--- config.mk ---
export PLATFORM = asap7
export DESIGN_NAME = sound_player
export DESIGN_NICKNAME = d
export VERILOG_FILES = /design/src/rtl/sound_player.sv
export SDC_FILE = /design/constraint.sdc
export NUM_CORES = 1
export LEC_CHECK = 0
export BUFFER_PORTS_ARGS = -buffer_cell BUFx2_ASAP7_75t_R
export CAP_MARGIN = 10
export CORE_UTILIZATION = 60
export CORNER = BC
export CTS_CLUSTER_DIAMETER = 8
export CTS_CLUSTER_SIZE = 40
export DETAILED_ROUTE_END_ITERATION = 10
export PLACE_DENSITY = 0.78
export SETUP_SLACK_MARGIN = 30.0
export SLEW_MARGIN = 40
export SYNTH_ARGS = -nofsm -noshare
export SYNTH_HDL_FRONTEND = slang
export SYNTH_SLANG_ARGS = --single-unit
--- constraint.sdc ---
# times in ps, capacitances in fF
create_clock -name clk -period 678 [get_ports clk]
set_input_delay 0 -clock clk [delete_from_list [all_inputs] [get_ports clk]]
set_output_delay 0 -clock clk [all_outputs]
set_load 5 [all_outputs]
--- src/rtl/sound_player.sv ---
// Sound-code consumer: plays a timed square-wave tone sequence for each new code
// on the speaker pin. Define SOUND_RETRIG_EN to add the retrig input.
module sound_player #(
  parameter int unsigned PING_HALF = 14204,
  parameter int unsigned PONG_HALF = 28409,
  parameter int unsigned DUR_CYC   = 2500000,
  parameter int unsigned GAP_CYC   = 1250000
) (
  input  logic       clk,
  input  logic       clr,
  input  logic [1:0] code_sound,
  input  logic       mute,
  output logic       speaker,
  output logic       busy,
  output logic [1:0] cur_code
`ifdef SOUND_RETRIG_EN
  ,
  input  logic       retrig
`endif
);

  localparam logic [1:0] CODE_STOP = 2'b00;
  localparam logic [1:0] CODE_PING = 2'b10;
  localparam logic [1:0] CODE_GO   = 2'b11;

  localparam logic [15:0] PING_LIM = 16'(PING_HALF);
  localparam logic [15:0] PONG_LIM = 16'(PONG_HALF);
  localparam logic [23:0] DUR_LAST = 24'(DUR_CYC - 1);
  localparam logic [23:0] GAP_LAST = 24'(GAP_CYC - 1);

  typedef enum logic [1:0] {IDLE, TONE1, GAP, TONE2} state_t;

  state_t      state;
  logic [1:0]  code_q;
  logic [15:0] half_cnt;
  logic [15:0] half_lim;
  logic [23:0] dur_cnt;
  logic        tone_q;
  logic        trig;
  logic        stop_req;

`ifdef SOUND_RETRIG_EN
  assign trig = (code_sound != CODE_STOP) && ((code_sound != code_q) || retrig);
`else
  assign trig = (code_sound != CODE_STOP) && (code_sound != code_q);
`endif
  assign stop_req = (code_sound == CODE_STOP) && (code_q != CODE_STOP);

  assign speaker = tone_q & ~mute;
  assign busy    = (state != IDLE);

  // dur_cnt doubles as the gap counter; GAP never overlaps a tone.
  always_ff @(posedge clk or negedge clr) begin
    if (!clr) begin
      state    <= IDLE;
      code_q   <= CODE_STOP;
      cur_code <= CODE_STOP;
      half_cnt <= '0;
      half_lim <= '0;
      dur_cnt  <= '0;
      tone_q   <= 1'b0;
    end else begin
      code_q <= code_sound;
      if (trig) begin
        state    <= TONE1;
        cur_code <= code_sound;
        half_cnt <= '0;
        dur_cnt  <= '0;
        tone_q   <= 1'b0;
        half_lim <= (code_sound == CODE_PING) ? PING_LIM : PONG_LIM;
      end else if (stop_req) begin
        state    <= IDLE;
        cur_code <= CODE_STOP;
        half_cnt <= '0;
        dur_cnt  <= '0;
        tone_q   <= 1'b0;
      end else begin
        case (state)
          TONE1, TONE2: begin
            if (half_cnt == half_lim - 16'd1) begin
              half_cnt <= '0;
              tone_q   <= ~tone_q;
            end else begin
              half_cnt <= half_cnt + 16'd1;
            end
            // Terminal count overrides any toggle landing on the same edge.
            if (dur_cnt == DUR_LAST) begin
              dur_cnt  <= '0;
              half_cnt <= '0;
              tone_q   <= 1'b0;
              if (state == TONE1 && cur_code == CODE_GO) begin
                state <= GAP;
              end else begin
                state    <= IDLE;
                cur_code <= CODE_STOP;
              end
            end else begin
              dur_cnt <= dur_cnt + 24'd1;
            end
          end
          GAP: begin
            if (dur_cnt == GAP_LAST) begin
              dur_cnt  <= '0;
              half_cnt <= '0;
              half_lim <= PING_LIM;
              state    <= TONE2;
            end else begin
              dur_cnt <= dur_cnt + 24'd1;
            end
          end
          default: ;
        endcase
      end
    end
  end

endmodule

### After elaboration in Yosys (flattened, before gate mapping)

Cells that the tools add are included.

| storage, ports and cells | value |
|---|---|
| register bits | 63 |
| input bits | 5 |
| output and inout port bits | 4 |

| cells by class | value |
|---|---|
| bitwise operators | 3 |
| $add $sub $neg | 3 |
| reduce and logical (&&, ||, !) cells | 19 |
| muxes and demuxes | 32 |
| eq/ne operators | 13 |

Operators by type and width:

| operator | number |
|---|---|
| 16-bit 2-to-1 mux | 9 |
| 24-bit 2-to-1 mux | 4 |
| 24-bit case mux with 2 select lines | 1 |
| 16-bit case mux with 2 select lines | 1 |
| 24-bit by 1-bit adder with 24-bit output, second input constant | 1 |
| 24-bit by 21-bit equality test with 1-bit output, second input constant | 1 |
| 24-bit by 22-bit equality test with 1-bit output, second input constant | 1 |
| 2-bit 2-to-1 mux | 10 |
| 16-bit by 1-bit adder with 16-bit output, second input constant | 1 |
| 16-bit equality test | 1 |
| 16-bit by 1-bit subtractor with 16-bit output, second input constant | 1 |
| 15-bit 2-to-1 mux | 1 |
| 2-bit nonzero test | 5 |
| 3-bit AND reduction | 3 |
| 2-bit equality test, second input constant | 4 |
| 4-bit inequality test, second input constant | 2 |
| 4-bit nonzero test | 2 |
| 3-bit nonzero test | 2 |
| 1-bit 2-to-1 mux | 5 |
| 2-bit case mux with 2 select lines | 1 |
| 2-bit AND reduction | 2 |
| 1-bit logical AND | 3 |
| 3-bit inequality test, second input constant | 1 |
| 2-bit by 1-bit equality test with 1-bit output, second input constant | 1 |
| other kinds (6) | 7 |

### Logic depth before layout (Yosys ltp)

Gate-level depths: netlist of run 1.

| depth | value |
|---|---|
| word-level depth | 7 |
| mapped depth | 8 |
| gate-level depth less buffers | 6 |

### Worst setup path after synthesis of run 1

Ideal clock, no wire load.

| timing path | value |
|---|---|
| kind | register to register |
| from | register dur_cnt[8] |
| to | register dur_cnt[22] |
| path buffers | 1 |
| setup slack | 431.6 ps |
| arrival time | 231.7 ps |
| period minus slack after synthesis | 246.4 ps |
| data required time | 663.2 ps |
| setup time | 14.8 ps |
| stages on the path, launching flop included | 8 |
| cells stage by stage | DFFASRHQNx1 -> OR4x1 -> OR4x1 -> OR5x1 -> BUFx3 -> OR4x1 -> OAI21x1 -> OA211x2 |

| on the way | value |
|---|---|
| cells in the longest elaborated chain, start to end | 5 |

RTL lines:

| what | RTL line | source |
|---|---|---|
| start: declaration | 37 | `logic [23:0] dur_cnt;` |
| start signal: assignment | 98 | `dur_cnt <= dur_cnt + 24'd1;` |
| start signal: assignment | 108 | `dur_cnt <= dur_cnt + 24'd1;` |
| 24-bit by 1-bit adder with 24-bit output, or another cell as far along | 98, 108 |  |
| 24-bit 2-to-1 mux, on equally long branches | 102, 87 |  |
| 24-bit case mux with 2 select lines (*) | 78 | `case (state)` |
| 24-bit 2-to-1 mux (*) | 71 | `end else if (stop_req) begin` |
| 24-bit 2-to-1 mux (*) | 64 | `if (trig) begin` |

Mark *: on every way between the ends. The rest lies on a longest branch, timed or not.
A chain may end at the register's enable or synchronous reset.

### Worst setup path in the final report of run 1

| timing path | value |
|---|---|
| from | register dur_cnt[0] |
| to | register dur_cnt[18] |

Same word-level chain as after synthesis.

==> results of run 1 <==
[area by class of cell]
| class | count | area [sq um] |
|---|---|---|
| tie cells | 50 | 2.19 |
| repair buffers | 22 | 1.82 |
| clock buffers | 7 | 0.714 |
| clock inverters | 1 | 0.102 |
| flip-flops and latches | 50 | 19.0 |
| fillers | 378 | 21.8 |
| well taps | 62 | 1.81 |
| inverters | 37 | 1.62 |
| multi-input cells | 212 | 22.4 |
[layer usage]
metal  wire length, um  track usage (%)  vias up
M7                   0                0        -
M6                   0                0        0
M5                  10             1.67        0
M4                  68             1.64       11
M3                 408             19.1      205
M2                 274             19.6     1727
M1                   -                -     1176
[worst max-delay path by stage]
stage                    start     endpoint  slack (ps)  depth (start not counted)
finish              dur_cnt[0]  dur_cnt[18]         381                          8
global route        dur_cnt[0]  dur_cnt[18]         371                          8
CTS                 dur_cnt[0]  dur_cnt[18]         383                          8
detailed placement  dur_cnt[0]  dur_cnt[18]         388                          8
global placement    dur_cnt[0]  dur_cnt[13]         345                          6
floorplan           dur_cnt[8]  dur_cnt[22]         432                          7
[sequential cells by signal (all words and copies together), names as in the netlist]
register  cells
state         2
cur_code      2
tone_q        1
half_cnt     16
dur_cnt      24
code_q        2
half_lim      3
[report_power, final]
part	leakage, nW	switching [mW]	total (mW)	internal [mW]
clock	0.603	0.0360	0.0608	0.0248
sequential	5.17	0.0108	0.0875	0.0767
combinational	16.8	0.0349	0.0640	0.0290
total	22.6	0.0817	0.212	0.130
[Yosys cell counts (all sizes together)]
cell type and count:
DFFASRHQN 50, INV 37, NAND2 25, AND3 22, OR4 19, AO21 17, AND4 15, BUF 15
AND2 14, OAI21 13, NOR2 12, OR3 10, AOI21 9, XNOR2 9, OA211 8, OR2 8
OR5 6, OA21 5, XOR2 5, AO31 3, AND5 2, AO22 2, NOR3 2, OAI22 2
AO221 1, NAND3 1, OA31 1, OA33 1, TIEHI 1
[worst register-to-register path, stage delays in order, from the launching register on]
cell and delay (ps):
DFFASRHQNx1_ASAP7_75t_R 57, OR4x1_ASAP7_75t_R 33, OR4x1_ASAP7_75t_R 30, OR4x2_ASAP7_75t_R 38
AOI21x1_ASAP7_75t_R 29, OAI21x1_ASAP7_75t_R 32, BUFx6f_ASAP7_75t_R 25, BUFx6f_ASAP7_75t_R 20
OA211x2_ASAP7_75t_R 31
[logic make-up after synthesis]
family,Yosys count,synth area share (%)
simple gates,136,29.1
compound gates,62,16.4
buf+inv,52,6.34
flops,50,42.9
xor+xnor,14,5.12
other cells,1,0.0990
[per-stage QoR]
stage	power, mW	cell area [sq um]	std cells	hold slack, ps
3_3_place_gp	0.147	47.5	419	6.37
2_1_floorplan	0.142	46.3	364	-16.9
4_1_cts	0.213	49.6	441	5.54
5_1_grt	0.219	49.6	441	6.11
6_report	0.212	49.6	441	6.42
3_5_place_dp	0.152	48.0	422	6.72
==> flow_metrics.tcl, run 1 <==
set metrics [dict create \
    status "finished clean" \
    numClockSinks 50 \
    initial_utilization_pct 61.9 \
    diodes 0 \
    fin_worst_skew_ps 5.70 \
    ys.warnings.count 1 \
    reg2reg_to "dur_cnt[18]" \
    ctsHtreeMaxLevel 2 \
    dpl.hpwl_um 551 \
    synth.yosys.seq_area_share_pct 42.9 \
    worstPathArrival_ps 337 \
    timing.final.hold_violations 0 \
    top_area_cells_in_the_synthesized_netlist "DFFASRHQNx1_ASAP7_75t_R, NAND2x1_ASAP7_75t_R, AND3x1_ASAP7_75t_R" \
    global_route_wire_length_before_repair_mm 1.28 \
    drive_above_1_share_pct 22.2 \
    placeableCoreArea_sq_um 71.4 \
    critPathMaxStageDelay_ps 57 \
    ant_nets 0 \
    maxClockFrequency_mhz 3360 \
    reg2regPathDepth 8 \
    r2r_slack_ps 381 \
    timing.final.crit_share_pct 43.8 \
    synth_largest_type_area_fraction_pct 42.9 \
    clock_tree_from_tritoncts "done" \
    worst_hold_check_path_type "in -> async" \
    wl_per_cell_um 1.73 \
    first_global_vias 2837 \
    mostFrequentLayoutCells "DFFASRHQNx1_ASAP7_75t_R, TIEHIx1_ASAP7_75t_R, INVx1_ASAP7_75t_R, NAND2x1_ASAP7_75t_R, BUFx2_ASAP7_75t_R" \
    post_drt_via_cell_ratio 7.07 \
    vdd.ir_drop.worst_uv 1320 \
    crit_path_max_fanout 15 \
    slew-limit-headroom_pct 52.3 \
    finalCoreUtilization_pct 69.4 \
    cpLargestDelayFamily "simple AND/OR/NAND/NOR gates" \
    drv_slew 0 \
    rows 31 \
    pre_cts_slack_ps 388 \
    synthCells 315 \
    grt_setup_unrepaired "false" \
    cts.path.max_buffers 2 \
    startpoint_type "register" \
    most_area_hungry_cell_type_in_the_yosys_netlist "DFFASRHQNx1_ASAP7_75t_R" \
    post-route-drc-count 0 \
    power_density_cells_mw_per_mm2 4280 \
    timing.critical_path.buf_inv 2 \
    worst_skew_pair.late_latency_ps 43 \
    postRouteWirelength_um 762 \
    timing.final.ws_setup_ps 381 \
    timing.rr.start "dur_cnt[0]" \
    post_syn_area_sq_um 44.2 \
    cts_inserted_buffers 5 \
    tightestPinTransition_ps 152 \
    period_needed_ps 297 \
    cts-root-buf "BUFx2_ASAP7_75t_R" \
    gr-total-overflow 0 \
    final_nets 383 \
    crit_chain "OR4x1 > OR4x1 > OR4x2 > AOI21x1 > OAI21x1 > BUFx6f > BUFx6f > OA211x2" \
    ctsResizeCount 0 \
    ys_ff_latch 50 \
    grt_usage_pct 8.70 \
    fp.dieH_um 10.6 \
    slowest_cp_cell "DFFASRHQNx1_ASAP7_75t_R" \
    maxCapViolCount 0 \
    crit_required_ps 718 \
    cts_hold_buf 11 \
    area_delta_synth_final_pct 12.2 \
    cts.repair_timing.setup_buffer_count 0 \
    setup_total_negative_slack_ps 0 \
    endpoints_failing_setup 0 \
    detail_route.first_pass.iterations 4 \
    numPortBuffers 8 \
    dr_total_vias 3119 \
    ioPinCount 9 \
    synth.distinct_cells 32 \
    post_synthesis_area_per_instance_sq_um 0.140 \
    die-area_sq_um 112 \
    criticalPathCategory "reg -> reg" \
    number_of_drc_markers_in_iteration_0 90 \
    place_congestion 0.579 \
    crit_path_end_kind "register" \
    grt_start_max_net_pins 46 \
    leakagePower_nw 22.6 \
    die_w_um 10.6 \
    clk_pin_slew_worst_paths_ps 34 \
]
No activity file was read; power rests on OpenSTA's default activity.
==> run 2: changes to the inputs <==
==> constraint.sdc (replaced) <==
# times in ps, capacitances in fF
create_clock -name clk -period 290 [get_ports clk]
set_input_delay 0 -clock clk [delete_from_list [all_inputs] [get_ports clk]]
set_output_delay 0 -clock clk [all_outputs]
set_load 5 [all_outputs]
==> run 2 against run 1 <==
Compared with the run above: fmax increased by 17%; via count up 0.99%; hold slack lost 5.2 ps; global-route usage rose by 0.054 points; flip-flop and latch count unchanged; largest cell class unchanged; critical endpoint is now dur_cnt[22]; first-iteration DRC count grew 10%; die area did not move; setup slack got worse by 350 ps.
==> flow_metrics.tcl, run 2 (same netlist as run 1, synthesis figures left out) <==
set metrics [dict create \
    status "finished clean" \
    ant_nets 0 \
    endpoints_failing_setup 0 \
    number_of_drc_markers_in_iteration_0 99 \
    clk_pin_slew_worst_paths_ps 34 \
    timing.final.crit_share_pct 87.7 \
    cts-root-buf "BUFx2_ASAP7_75t_R" \
    cts_inserted_buffers 5 \
    largest_reg_flops 24 \
    holdWs_ps 1.19 \
    final_nets 403 \
    ctsResizeCount 0 \
    fin_worst_skew_ps 5.50 \
    maxClockFrequency_mhz 3930 \
    wl_per_cell_um 1.69 \
    grt_usage_pct 8.75 \
    ioPinCount 9 \
    global_route_wire_length_before_repair_mm 1.29 \
    drv_slew 0 \
    worstPathArrival_ps 284 \
    diodes 0 \
    timing.final.hold_violations 0 \
    setup_total_negative_slack_ps 0 \
    place_congestion 0.583 \
    ctsHtreeMaxLevel 2 \
    power_density_cells_mw_per_mm2 9770 \
    report.power.total_mw 0.500 \
    leakagePower_nw 24.8 \
    layout_top_registers "dur_cnt (24), half_cnt (16), half_lim (3)" \
    startpoint_type "register" \
    period_needed_ps 254 \
    maxCapViolCount 0 \
    post-route-drc-count 0 \
    clock_tree_from_tritoncts "done" \
    postRouteWirelength_um 777 \
    worst_hold_check_path_type "in -> async" \
    initial_utilization_pct 61.9 \
    dpl.hpwl_um 548 \
    number_of_fill_cells_in_the_layout 364 \
    reg2regPathDepth 6 \
    dr_total_vias 3150 \
    slew-limit-headroom_pct 58.3 \
    crit_path_max_fanout 5 \
    die-area_sq_um 112 \
    first_global_vias 2885 \
    crit_path_end_kind "register" \
    tightestPinTransition_ps 133 \
    crit_required_ps 319 \
    numPortBuffers 8 \
    grt_setup_unrepaired "false" \
    die_w_um 10.6 \
    worst_skew_pair.late_latency_ps 43 \
    cts.path.max_buffers 2 \
    post_drt_via_cell_ratio 6.83 \
    fp.dieH_um 10.6 \
    area_delta_synth_final_pct 15.9 \
    gr-total-overflow 0 \
    grt_start_max_net_pins 43 \
    drive_above_1_share_pct 25.8 \
    numClockSinks 50 \
    largest-register "dur_cnt" \
    rows 31 \
    criticalPathCategory "reg -> reg" \
    vdd.ir_drop.worst_uv 2500 \
    mostFrequentLayoutCells "DFFASRHQNx1_ASAP7_75t_R, TIEHIx1_ASAP7_75t_R, INVx1_ASAP7_75t_R, NAND2x1_ASAP7_75t_R, BUFx2_ASAP7_75t_R" \
    placeableCoreArea_sq_um 71.4 \
    detail_route.first_pass.iterations 3 \
]
==> run 2: final timing paths <==
path                               start     endpoint  slack (ps)
setup / recovery              dur_cnt[6]  dur_cnt[22]          36
hold reg to reg              cur_code[1]  cur_code[1]          44
max in group asynchronous            clr  dur_cnt[19]         228
setup reg to reg              dur_cnt[6]  dur_cnt[22]          36
min in group clk           code_sound[0]    code_q[0]           8
hold / removal                       clr  dur_cnt[21]           1
==> run 2: what timing repair did <==
action / in CTS / in global routing
setup endpoints to repair: 3 / 18
hold buffers: 11 / 0
endpoints found under the hold margin: 57 / 0
pin swaps: 1 / 1
setup buffers: 4 / 8
gates cloned: 0 / 1
==> run 2: where the power goes <==
group / internal (mW) / switching (mW)
clock: 0.0547 / 0.0842
combinational: 0.0732 / 0.0882
sequential: 0.179 / 0.0205
==> run 2: through the flow <==
step	area [sq um]	cells	utilization [%]	setup WS, ps
floorplan	46.3	364	-	43.6
global placement	48.4	429	67.8	37.9
detailed placement	48.4	429	67.8	34.7
CTS	50.3	452	70.5	30.9
global route	51.2	461	71.7	30.7
finish	51.2	461	71.7	35.7
==> run 2: worst max-delay path, cell delays in order (launching register included) <==
cell	delay, ps
DFFASRHQNx1_ASAP7_75t_R	60
OR4x1_ASAP7_75t_R	33
OR4x1_ASAP7_75t_R	33
OR5x1_ASAP7_75t_R	45
OR4x1_ASAP7_75t_R	37
OAI21x1_ASAP7_75t_R	10
OA211x2_ASAP7_75t_R	21
==> run 2: area by class of cell <==
| class | instances | area, sq um | area share (%) |
|---|---|---|---|
| sequential | 50 | 19.0 | 37.0 |
| clock buffer | 7 | 0.671 | 1.31 |
| clock inverter | 1 | 0.102 | 0.199 |
| tie | 50 | 2.19 | 4.27 |
| inverter | 37 | 1.62 | 3.16 |
| tap | 62 | 1.81 | 3.53 |
| timing repair buffer | 41 | 3.37 | 6.58 |
| multi-input combinational | 213 | 22.5 | 43.9 |
==> run 2: per-layer routing <==
metal	global-route usage, %	wire length [um]	vias to the layer above
M7	0	0	-
M2	19.3	288	1754
M5	1.86	12	0
M1	-	-	1217
M4	1.83	62	11
M6	0	0	0
M3	19.3	412	168
==> run 3: changes to the inputs <==
==> constraint.sdc (replaced) <==
# times in ps, capacitances in fF
create_clock -name clk -period 310 [get_ports clk]
set_input_delay 0 -clock clk [delete_from_list [all_inputs] [get_ports clk]]
set_output_delay 0 -clock clk [all_outputs]
set_load 5 [all_outputs]
==> run 3 against run 2 <==
Compared with the run above: clock skew is 0.18 ps lower; sequential share of layout area up 0.84 points; die area unchanged; setup slack better by 1.8 ps; first-iteration DRC count is 17% lower; clock power is essentially flat; combinational power is 6% lower; total power shrank 4.2%; via count decreased by 0.35%; core utilization is 1.6 points lower; largest cell class unchanged.
==> flow_metrics.tcl, run 3 (same netlist as run 1, synthesis figures left out) <==
set metrics [dict create \
    post_drt_via_cell_ratio 7.01 \
    crit_path_max_fanout 9 \
    m3_length_um 413 \
    ctsResizeCount 0 \
    fin_worst_skew_ps 5.32 \
    die-area_sq_um 112 \
    reg2regPathDepth 6 \
    period_needed_ps 272 \
    drive_above_1_share_pct 23.6 \
    worst_skew_pair.late_latency_ps 43 \
    initial_utilization_pct 61.9 \
    worstPathArrival_ps 302 \
    dpl.cell_count 425 \
    seqPwrFrac_pct 39.2 \
    worst_hold_check_path_type "in -> async" \
    numPortBuffers 8 \
    area_delta_synth_final_pct 13.3 \
    route.layer.m2.wl_um 293 \
    crit_required_ps 340 \
    netSwitchingFraction_pct 38.1 \
    global_route_wire_length_before_repair_mm 1.33 \
    final_area_sq_um 50.1 \
    dpl.hpwl_um 558 \
    leakagePower_nw 23.1 \
    clock_tree_from_tritoncts "done" \
    timing.final.crit_share_pct 87.9 \
    detail_route.first_pass.iterations 2 \
    rows 31 \
    largest-register "dur_cnt" \
    reg2reg_to "dur_cnt[22]" \
    placeableCoreArea_sq_um 71.4 \
    maxCapViolCount 0 \
    cts-root-buf "BUFx2_ASAP7_75t_R" \
    grt_setup_unrepaired "false" \
    post-route-drc-count 0 \
    timing.rr.start "dur_cnt[10]" \
    timing.final.ws_setup_ps 37.6 \
    layout_top_registers "dur_cnt (24), half_cnt (16), half_lim (3)" \
    dr_total_vias 3139 \
    final_nets 390 \
    final_cell_count_no_fill 448 \
    first_global_vias 2828 \
    ioPinCount 9 \
    ant_nets 0 \
    grt_start_max_net_pins 45 \
    place_area_sq_um 48.1 \
    numClockSinks 50 \
    gr-total-overflow 0 \
    dr.max_layer_used "M5" \
    clk_pin_slew_worst_paths_ps 35 \
    place_congestion 0.599 \
    die_w_um 10.6 \
    pre_cts_slack_ps 38.7 \
    wl_per_cell_um 1.77 \
    share_clk_of_total_power_pct 29.3 \
    grt_usage_pct 9.05 \
    dr_wl_m4_um 72 \
    drv_slew 0 \
    postRouteWirelength_um 793 \
    number_of_drc_markers_in_iteration_0 82 \
    slew-limit-headroom_pct 55.1 \
    status "finished clean" \
    cts.path.max_buffers 2 \
    r2r_slack_ps 38 \
    criticalPathCategory "reg -> reg" \
    power_density_cells_mw_per_mm2 9570 \
    crit_path_end_kind "register" \
    vdd.ir_drop.worst_uv 3020 \
    report.power.total_mw 0.479 \
    mostFrequentLayoutCells "DFFASRHQNx1_ASAP7_75t_R, TIEHIx1_ASAP7_75t_R, INVx1_ASAP7_75t_R, NAND2x1_ASAP7_75t_R, BUFx2_ASAP7_75t_R" \
    endpoints_failing_setup 0 \
    setup_total_negative_slack_ps 0 \
    comb_power_share_pct 31.5 \
    startpoint_type "register" \
    ctsHtreeMaxLevel 2 \
    cts_inserted_buffers 5 \
    internal_power_mw 0.297 \
    tightestPinTransition_ps 144 \
    net-switching-power_mw 0.182 \
    timing.final.hold_violations 0 \
    largest_reg_flops 24 \
    fp.dieH_um 10.6 \
    maxClockFrequency_mhz 3670 \
    diodes 0 \
]
==> run 3: cell types whose count changed in the layout (fill, tap and decap cells not counted), sizes merged <==
cell,previous run,this run
BUF,48,36
AOI21,10,9
==> run 3: worst max-delay path: stages (launching register included) <==
cell,delay (ps)
DFFASRHQNx1_ASAP7_75t_R,63
OR4x1_ASAP7_75t_R,34
OR4x1_ASAP7_75t_R,34
OR5x1_ASAP7_75t_R,57
OR4x1_ASAP7_75t_R,39
OAI21x1_ASAP7_75t_R,10
OA211x2_ASAP7_75t_R,21
==> run 3: power groups by stage <==
stage	Sequential, mW	Combinational (mW)	Clock, mW
6_report	0.188	0.151	0.141
5_1_grt	0.189	0.156	0.148
4_1_cts	0.187	0.142	0.142
3_5_place_dp	0.192	0.138	0
3_3_place_gp	0.192	0.137	0
2_1_floorplan	0.189	0.121	0
==> run 3: worst max path at each step <==
stage / startpoint / to / slack (ps)
2_1_floorplan: dur_cnt[8] / dur_cnt[22] / 64
3_3_place_gp: dur_cnt[17] / dur_cnt[8] / 44
3_5_place_dp: dur_cnt[17] / dur_cnt[8] / 39
4_1_cts: dur_cnt[17] / dur_cnt[8] / 33
5_1_grt: dur_cnt[10] / dur_cnt[22] / 31
6_report: dur_cnt[10] / dur_cnt[22] / 38
==> run 3: routing by layer <==
metal  track usage (%)  vias up
M7                   0        -
M6                   0        0
M5                1.90        0
M4                1.90       17
M3                18.8      182
M2                21.4     1751
M1                   -     1189
==> run 3: through the flow <==
step	hold slack, ps	util (%)
after CTS	5.48	69.6
final	6.62	70.1
after global routing	6.33	70.1
after global placement	6.42	67.3
after floorplan	-16.9	-
after detailed placement	6.54	67.3
==> run 3: what timing repair did <==
action / 4_1_cts / 5_1_grt
hold endpoints to repair: 57 / 0
setup buffers: 0 / 4
hold buffers: 11 / 0
endpoints found under the setup margin: 0 / 11
==> run 3: final cells by class <==
cell class / instances / area (sq um)
Multi-Input combinational cell: 212 / 22.4
Fill cell: 389 / 21.3
Sequential cell: 50 / 19.0
Timing Repair Buffer: 29 / 2.26
Tie cell: 50 / 2.19
Tap cell: 62 / 1.81
Inverter: 37 / 1.62
Clock buffer: 7 / 0.773
Clock inverter: 1 / 0.0875
